[config.mk]
export PLATFORM = ihp-sg13g2
export DESIGN_NAME = module_uart_tx
export DESIGN_NICKNAME = d
export VERILOG_FILES = /design/src/rtl/uart_pkg.sv /design/src/rtl/module_uart_fifo.sv /design/src/rtl/module_uart_tx.sv
export SDC_FILE = /design/constraint.sdc
export NUM_CORES = 1
export LEC_CHECK = 0
export BUFFER_PORTS_ARGS = -buffer_cell sg13g2_buf_2
export CAP_MARGIN = 5
export CORE_AREA = 20 20 131 90
export DETAILED_ROUTE_END_ITERATION = 6
export DIE_AREA = 0 0 151 110
export GPL_ROUTABILITY_DRIVEN = 0
export PLACE_DENSITY_LB_ADDON = 0.12
export SLEW_MARGIN = 20
export SYNTH_ARGS = -nofsm -noshare
export SYNTH_HDL_FRONTEND = slang
export SYNTH_SLANG_ARGS = --single-unit
[constraint.sdc]
create_clock -name clk_i -period 1.1 [get_ports clk_i]
set_input_delay 0.33 -clock clk_i [delete_from_list [all_inputs] [get_ports clk_i]]
set_output_delay 0.33 -clock clk_i [all_outputs]
set_load 0.005 [all_outputs]
[src/rtl/uart_pkg.sv]
// ---------------------------------------------------------------------------
// uart_pkg
// Shared types and constants for the memory-mapped UART transmitter.
//   uart_tx_state_e : transmitter FSM states
//   UART_*_OFS      : register byte offsets on the data-memory bus
//   ST_*            : bit positions inside the STATUS word
// ---------------------------------------------------------------------------
package uart_pkg;

    typedef enum logic [1:0] {
        IDLE  = 2'd0,
        START = 2'd1,
        DATA  = 2'd2,
        STOP  = 2'd3
    } uart_tx_state_e;

    localparam logic [3:0] UART_DATA_OFS   = 4'h0;
    localparam logic [3:0] UART_STATUS_OFS = 4'h4;

    localparam int ST_BUSY  = 0;
    localparam int ST_FULL  = 1;
    localparam int ST_EMPTY = 2;
    localparam int ST_OVF   = 3;

endpackage

[src/rtl/module_uart_fifo.sv]
// ---------------------------------------------------------------------------
// module_uart_fifo
// Small synchronous FIFO used as the UART transmit buffer.
// Ports:
//   clk_i   : clock, rising edge
//   rst_ni  : asynchronous active-low reset (empties the FIFO)
//   i_push  : write i_data (ignored when full)
//   i_pop   : discard the head entry (ignored when empty)
//   i_data  : write data
//   o_data  : head entry, valid while o_empty is low (look-ahead read)
//   o_full  : all DEPTH entries occupied
//   o_empty : no entries
// DEPTH must be a power of two, at least 2, so the pointers wrap naturally.
// ---------------------------------------------------------------------------
module module_uart_fifo #(
    parameter int DEPTH = 4,
    parameter int WIDTH = 8
) (
    input  logic             clk_i,
    input  logic             rst_ni,
    input  logic             i_push,
    input  logic             i_pop,
    input  logic [WIDTH-1:0] i_data,
    output logic [WIDTH-1:0] o_data,
    output logic             o_full,
    output logic             o_empty
);

    localparam int          PW      = $clog2(DEPTH);
    localparam logic [PW:0] DEPTH_C = (PW + 1)'(DEPTH);

    logic [WIDTH-1:0] r_mem [DEPTH];
    logic [PW-1:0]    r_wr_ptr;
    logic [PW-1:0]    r_rd_ptr;
    // One bit wider than the pointers so full and empty are distinguishable.
    logic [PW:0]      r_count;

    logic w_push_ok;
    logic w_pop_ok;

    assign o_full    = (r_count == DEPTH_C);
    assign o_empty   = (r_count == '0);
    assign w_push_ok = i_push & ~o_full;
    assign w_pop_ok  = i_pop & ~o_empty;

    // The transmitter loads its shift register in the same cycle it pops,
    // so the head entry is presented combinationally.
    assign o_data = r_mem[r_rd_ptr];

    always_ff @(posedge clk_i) begin
        if (w_push_ok) begin
            r_mem[r_wr_ptr] <= i_data;
        end
    end

    always_ff @(posedge clk_i or negedge rst_ni) begin
        if (!rst_ni) begin
            r_wr_ptr <= '0;
            r_rd_ptr <= '0;
            r_count  <= '0;
        end else begin
            if (w_push_ok) begin
                r_wr_ptr <= r_wr_ptr + PW'(1);
            end
            if (w_pop_ok) begin
                r_rd_ptr <= r_rd_ptr + PW'(1);
            end
            case ({w_push_ok, w_pop_ok})
                2'b10:   r_count <= r_count + (PW + 1)'(1);
                2'b01:   r_count <= r_count - (PW + 1)'(1);
                default: r_count <= r_count;
            endcase
        end
    end

endmodule

[src/rtl/module_uart_tx.sv]
// ---------------------------------------------------------------------------
// module_uart_tx
// Memory-mapped 8N1 UART transmitter for the single-cycle RISC-V core.
// Software writes bytes to DATA (offset 0x0); they are queued and shifted out
// LSB first on tx_o. STATUS (offset 0x4) reads {28'b0, ovf, empty, full, busy};
// writing STATUS with bit 3 set clears the sticky overflow flag.
//
// Build option: define UART_TX_FIFO_EN to buffer FIFO_DEPTH bytes in
// module_uart_fifo. Without it a single holding register is used
// (full == !empty) and FIFO_DEPTH has no effect.
//
// Ports:
//   clk_i  : clock, rising edge
//   rst_ni : asynchronous active-low reset
//   sel_i  : chip select from the address decoder
//   we_i   : write enable (qualified by sel_i)
//   addr_i : byte offset within the peripheral
//   wd_i   : write data
//   rd_o   : read data, combinational from addr_i and registered state
//   tx_o   : serial output, idles high
// ---------------------------------------------------------------------------
module module_uart_tx
    import uart_pkg::*;
#(
    parameter int CLKS_PER_BIT = 868,
    parameter int FIFO_DEPTH   = 4
) (
    input  logic        clk_i,
    input  logic        rst_ni,
    input  logic        sel_i,
    input  logic        we_i,
    input  logic [3:0]  addr_i,
    input  logic [31:0] wd_i,
    output logic [31:0] rd_o,
    output logic        tx_o
);

    localparam int            CW        = $clog2(CLKS_PER_BIT);
    localparam logic [CW-1:0] BAUD_LAST = CW'(CLKS_PER_BIT - 1);

    uart_tx_state_e r_state;
    logic [CW-1:0]  r_baud;
    logic [2:0]     r_bit;
    logic [7:0]     r_shift;
    logic           r_tx;
    logic           r_ovf;

    logic       w_wr_data;
    logic       w_wr_status;
    logic       w_push;
    logic       w_pop;
    logic       w_full;
    logic       w_empty;
    logic       w_baud_done;
    logic [7:0] w_head;
    logic       w_unused;

    // Only the low byte of a DATA write is transmitted.
    assign w_unused = ^wd_i[31:8];

    assign w_wr_data   = sel_i & we_i & (addr_i == UART_DATA_OFS);
    assign w_wr_status = sel_i & we_i & (addr_i == UART_STATUS_OFS);
    assign w_push      = w_wr_data;
    assign w_baud_done = (r_baud == BAUD_LAST);

    // A byte leaves the buffer when the line is idle, or at the last cycle
    // of a stop bit so the next start bit follows without a gap.
    assign w_pop = ~w_empty & ((r_state == IDLE) | ((r_state == STOP) & w_baud_done));

`ifdef UART_TX_FIFO_EN
    module_uart_fifo #(
        .DEPTH (FIFO_DEPTH),
        .WIDTH (8)
    ) u_fifo (
        .clk_i   (clk_i),
        .rst_ni  (rst_ni),
        .i_push  (w_push),
        .i_pop   (w_pop),
        .i_data  (wd_i[7:0]),
        .o_data  (w_head),
        .o_full  (w_full),
        .o_empty (w_empty)
    );
`else
    localparam int unused_fifo_depth = FIFO_DEPTH;

    logic [7:0] r_hold;
    logic       r_hold_valid;

    assign w_head  = r_hold;
    assign w_full  = r_hold_valid;
    assign w_empty = ~r_hold_valid;

    // A pop needs an occupied register and a push needs an empty one, so the
    // two can never coincide; a push during a pop is dropped as overflow.
    always_ff @(posedge clk_i or negedge rst_ni) begin
        if (!rst_ni) begin
            r_hold       <= '0;
            r_hold_valid <= 1'b0;
        end else if (w_pop) begin
            r_hold_valid <= 1'b0;
        end else if (w_push && !r_hold_valid) begin
            r_hold       <= wd_i[7:0];
            r_hold_valid <= 1'b1;
        end
    end
`endif

    // Sticky overflow: set on a DATA write while the registered full flag is
    // high, cleared only by software.
    always_ff @(posedge clk_i or negedge rst_ni) begin
        if (!rst_ni) begin
            r_ovf <= 1'b0;
        end else if (w_wr_data && w_full) begin
            r_ovf <= 1'b1;
        end else if (w_wr_status && wd_i[ST_OVF]) begin
            r_ovf <= 1'b0;
        end
    end

    // Transmit FSM. tx_o is registered and updated together with the state,
    // so each bit starts on the same edge the state/bit index changes.
    always_ff @(posedge clk_i or negedge rst_ni) begin
        if (!rst_ni) begin
            r_state <= IDLE;
            r_baud  <= '0;
            r_bit   <= '0;
            r_shift <= '0;
            r_tx    <= 1'b1;
        end else begin
            case (r_state)
                IDLE: begin
                    r_baud <= '0;
                    r_bit  <= '0;
                    if (w_pop) begin
                        r_shift <= w_head;
                        r_tx    <= 1'b0;
                        r_state <= START;
                    end else begin
                        r_tx <= 1'b1;
                    end
                end
                START: begin
                    if (w_baud_done) begin
                        r_baud  <= '0;
                        r_tx    <= r_shift[0];
                        r_state <= DATA;
                    end else begin
                        r_baud <= r_baud + CW'(1);
                    end
                end
                DATA: begin
                    if (w_baud_done) begin
                        r_baud  <= '0;
                        // Shift right so bit 0 of r_shift is always the bit on the line.
                        r_shift <= {1'b0, r_shift[7:1]};
                        if (r_bit == 3'd7) begin
                            r_bit   <= '0;
                            r_tx    <= 1'b1;
                            r_state <= STOP;
                        end else begin
                            r_bit <= r_bit + 3'd1;
                            r_tx  <= r_shift[1];
                        end
                    end else begin
                        r_baud <= r_baud + CW'(1);
                    end
                end
                STOP: begin
                    if (w_baud_done) begin
                        r_baud <= '0;
                        if (w_pop) begin
                            r_shift <= w_head;
                            r_tx    <= 1'b0;
                            r_state <= START;
                        end else begin
                            r_tx    <= 1'b1;
                            r_state <= IDLE;
                        end
                    end else begin
                        r_baud <= r_baud + CW'(1);
                    end
                end
                default: begin
                    r_baud  <= '0;
                    r_bit   <= '0;
                    r_tx    <= 1'b1;
                    r_state <= IDLE;
                end
            endcase
        end
    end

    assign tx_o = r_tx;

    always_comb begin
        rd_o = '0;
        if (addr_i == UART_STATUS_OFS) begin
            rd_o[ST_OVF]   = r_ovf;
            rd_o[ST_EMPTY] = w_empty;
            rd_o[ST_FULL]  = w_full;
            rd_o[ST_BUSY]  = (r_state != IDLE);
        end
    end

endmodule
# Yosys cells after proc, flatten, opt, wreduce, memory -nomap -nowiden
# Index checks and enable logic that the tools add are counted.
[word_totals] register_bits=34 input_bits=40 output_inout_bits=33 wordCells=73
[classes] addsub=2 eq_ne=11 mux=27 n_bitwise=8 reduce_logical=17
[ops] operator="$mux W8" count=3
[ops] operator="$pmux W8 S3" count=1
[ops] operator="$pmux W10 S2" count=1
[ops] operator="$add A10 B1 Y10 const B" count=1
[ops] operator="$eq A10 B10 Y1 const B" count=1
[ops] operator="$mux W1" count=10
[ops] operator="$mux W10" count=1
[ops] operator="$mux W2" count=5
[ops] operator="$ne A2 B2 Y1 const B" count=5
[ops] operator="$pmux W2 S4" count=1
[ops] operator="$reduce_bool A2 Y1" count=4
[ops] operator="$mux W3" count=2
[ops] operator="$pmux W3 S2" count=1
[ops] operator="$reduce_and A3 Y1" count=2
[ops] operator="$and A1 B1 Y1" count=5
[ops] operator="$reduce_and A5 Y1" count=1
[ops] operator="$eq A2 B2 Y1 const B" count=2
[ops] operator="$eq A4 B3 Y1 const B" count=1
[ops] operator="$logic_not A4 Y1" count=1
[ops] operator="$mux W4" count=1
[ops] operator="$pmux W1 S4" count=1
[ops] operator="$reduce_and A2 Y1" count=2
[ops] operator="$add A3 B1 Y3 const B" count=1
[ops] operator="$eq A3 B3 Y1 const B" count=1
[ops] operator="other kinds (8)" count=11

# Logic depth before layout (Yosys ltp)
[depth] ltp_word=7 mapped_depth=6 mapped_depth_nobuf=5

# Least setup slack after synthesis
# No wires, ideal clock.
[synth_timing] path_type="input -> register" start="in addr_i[0]" end="reg r_hold[0]" setup_time_ns=0.118 arrival_time_ns=1.080 t_required_ns=0.982 slack_ns=-0.097 path_stages=5 n_path_buf=1 cell_sequence="nor3_1 -> nand3_1 -> or3_1 -> buf_1 -> mux2_1"
[synth_between] elab_chain_cells=4
[synth_rtl] element="start, declared" line_no="module_uart_tx.sv:32" rtl="input logic [3:0] addr_i,"
[synth_rtl] element="$logic_not A4 Y1" line_no="module_uart_tx.sv:61" rtl="assign w_wr_data = sel_i & we_i & (addr_i == UART_DATA_OFS);"
[synth_rtl] element="$and A1 B1 Y1" line_no="module_uart_tx.sv:61"
[synth_rtl] element="$logic_and A1 B1 Y1" line_no="module_uart_tx.sv:102" rtl="end else if (w_push && !r_hold_valid) begin"
[synth_rtl] element="$reduce_and A2 Y1 (no line)"
[synth_rtl] element="end signal, assigned" line_no="module_uart_tx.sv:103" rtl="r_hold <= wd_i[7:0];"
[synth_rtl] element="end, declared" line_no="module_uart_tx.sv:87" rtl="logic [7:0] r_hold;"
# Every way passes these cells.
# A chain may end at the register's enable or synchronous reset.

# Final worst setup path
[layout_timing] start="in addr_i[3]" end="out rd_o[3]"
[layout_between] elab_chain_cells=2
[layout_rtl] element="$eq A4 B3 Y1" line_no="module_uart_tx.sv:198" rtl="if (addr_i == UART_STATUS_OFS) begin"
[layout_rtl] element="$mux W4" line_no="module_uart_tx.sv:198"
[layout_rtl] element="end, declared" line_no="module_uart_tx.sv:34" rtl="output logic [31:0] rd_o,"
# Every way passes these cells.

==> out/metrics.cfg <==
[run_status]
status=finished with violations
violations=negative setup slack

[global_route]
grt_pass1_vias=1523
grt_max_degree=9
antenna_found_initial=0
grt_busiest_layer=Metal2
grt_pass1_wl_um=9840
grtUsageTotal_pct=5.50
metal2_usage_pct=11.8
metal4_usage_pct=0.0818
overflow=0
use_metal3_pct=10.2

[hold_path]
hold_path.class=primary input to flop
hold_start=addr_i[2]
whs_path_depth=2

[sta]
maxSlewViolCount=0
tightest_slew_ns=0.238
drv_fanout=0
setup_viol=1
post-route-min-period_ns=1.12
relSlewSlack_pct=90.5
max_freq_mhz=895
fin_skew_ns=0.00417
timing.hold.ws_ns=0.294
setup_ws_ns=-0.0178
rsz0062_at_grt=true
fin_crit_sh_pct=102
finalHoldViolations=0

[setup_path]
reg2reg_from=r_baud[0]
end_kind=output port
crit_path_start_kind=primary input
critPathRequiredTime_ns=0.77
reg2regPathDepth=6
arrival_ns=0.79
crit_chain=buf_16, nor3_2, and2_1, and2_1, buf_2
path_class=primary input to output port
startpoint=addr_i[3]
slowest_stage=nor3_2
cp_common_cell=and2_1
cp_num_cells=5
critPathBufInv=2
critical_path.top_delay_family=simple AND/OR/NAND/NOR gates
cp_max_fo=3
max_stage_delay_ns=0.13

[detailed_routing]
ant_nets=0
drcViolationCount=0
viasPerCell=5.44
wl_per_cell_um=25.4
wl_um=6470
dr.pass1.iters=4
drt_iter0_markers=68
vias=1386

[clock_network]
clock_path_buffers=2
clk_latency_ns=0.23
cts_tree=done
h-tree-depth=3
cts.sinks=34
clock-root-buffer=buf_4
cts_buffers=9
cts.clk_slew.worst_paths_ns=0.04

[flow_run]
max-cap-violations=0

[floorplanning]
die_h_um=110
chipWidth_um=151
taps=0
rows=17
initial_core_util_pct=45.6
coreArea_um2=7090
die_area_um2=16600
top_level_ports=73

[logic_synthesis]
synth_warnings=1
synth_area_um2=3240
yosysSeqAreaShare_pct=51.5
ys_seq_elements=34
yosys.area.top_type=dfrbpq_1
yosysUniqueCellTypes=28
synth_top_area_share_pct=51.5
netlist_instances=186
netlist_top_cells_area=dfrbpq_1 51%, mux2_1 12%, buf_1 7.4%
syn_avg_cell_area_um2=17.4

[placed_design]
post-dp-hpwl_um=4830
io_buffers=20
place_inst=231

[layout]
final_common_cell=buf_1
antenna_cells=0
area_growth_pct=24.0
finalNonFillerCells=255
drive_gt1_share_pct=23.1
layout_common_cells=31 x buf_1, 28 x tielo, 27 x dfrbpq_1, 21 x mux2_1, 21 x buf_2
nets=291

[power_and_ir_drop]
leakagePower_nw=218
vdd_drop_max_mv=5.09
p_per_area_nw_per_um2=639

[area by class of cell]
class | count | area [um^2]
clock buffers | 9 | 131
clock inverters | 6 | 32.7
fillers | 373 | 3080
inverters | 7 | 41.7
multi-input cells | 110 | 1290
flip-flops and latches | 34 | 1680
tie cells | 28 | 203
repair buffers | 61 | 640
[synthesized netlist by cell type (all sizes together)]
cell type  instances
and4               1
nand3              8
nand2             13
inv                7
nor2              16
a22oi              5
xnor2              5
nor3               1
a21oi              4
or2                3
or3                3
tielo              1
buf               34
dfrbpq            34
and2               7
nand2b             2
and3               2
nand4              2
mux2              22
o21ai              9
nor4               1
nand3b             1
xor2               5
[worst register-to-register path, stage by stage (launching register included)]
cell and delay (ns):
dfrbpq_2 0.19, nand4_1 0.14, nor4_2 0.14, buf_4 0.16, nand3_1 0.13, o21ai_1 0.12
and2_1 0.10
[power by group]
group | internal, mW | total (mW) | switching [mW]
Combinational | 0.101 | 0.185 | 0.0836
Sequential | 1.73 | 1.76 | 0.0288
Clock | 0.316 | 0.622 | 0.306
Total | 2.15 | 2.57 | 0.419
[cells by family (layout without fill, tap and decap cells)]
family,Yosys count,after routing,share of synthesized area (%)
other,1,28,0.224
flip-flops,34,34,51.5
multiplexers,22,22,12.4
buffers and inverters,41,83,9.36
AO/OA/AOI/OAI,18,18,5.49
XOR/XNOR,10,10,4.48
AND/OR/NAND/NOR,60,60,16.6
[per-stage QoR]
| step | util [%] | area (um^2) | TNS, ns | total power, mW | setup slack, ns |
|---|---|---|---|---|---|
| after floorplan | - | 3450 | -0.518 | 1.87 | -0.0740 |
| after global placement | 51.8 | 3670 | -0.207 | 1.91 | -0.0395 |
| after detailed placement | 51.8 | 3670 | -0.534 | 1.92 | -0.0623 |
| after CTS | 55.1 | 3910 | -0.00506 | 2.57 | -0.00417 |
| after global routing | 56.6 | 4020 | -0.964 | 2.66 | -0.0920 |
| final | 56.6 | 4020 | -0.0178 | 2.57 | -0.0178 |
[routing by layer]
| metal | wire (um) | share of wire [%] |
|---|---|---|
| Metal5 | 0 | 0 |
| Metal4 | 208 | 3.2 |
| Metal3 | 3370 | 52 |
| Metal2 | 2890 | 45 |
[final timing paths]
path                                   end  slack [ns]
max in group asynchronous        r_baud[0]        0.48
worst max-delay path               rd_o[3]       -0.02
worst min register to register   r_hold[3]        0.32
min in group asynchronous        r_baud[2]        0.36
worst min-delay path                 r_ovf        0.29
worst max register to register  r_state[0]        0.01
[state kept, by name, summed over array words and instances (netlist names)]
| register | flops |
|---|---|
| r_state | 2 |
| r_hold_valid | 1 |
| tx_o | 1 |
| r_baud | 10 |
| r_ovf | 1 |
| r_bit | 3 |
| r_hold | 8 |
| r_shift | 8 |
[timing repair]
item,in CTS,in global routing
setup endpoints to repair,12,20
setup buffers,2,8
hold buffers,0,0
gates resized for setup,10,12
pin swaps,4,6
Note: power is estimated with default switching activity, not from simulation.
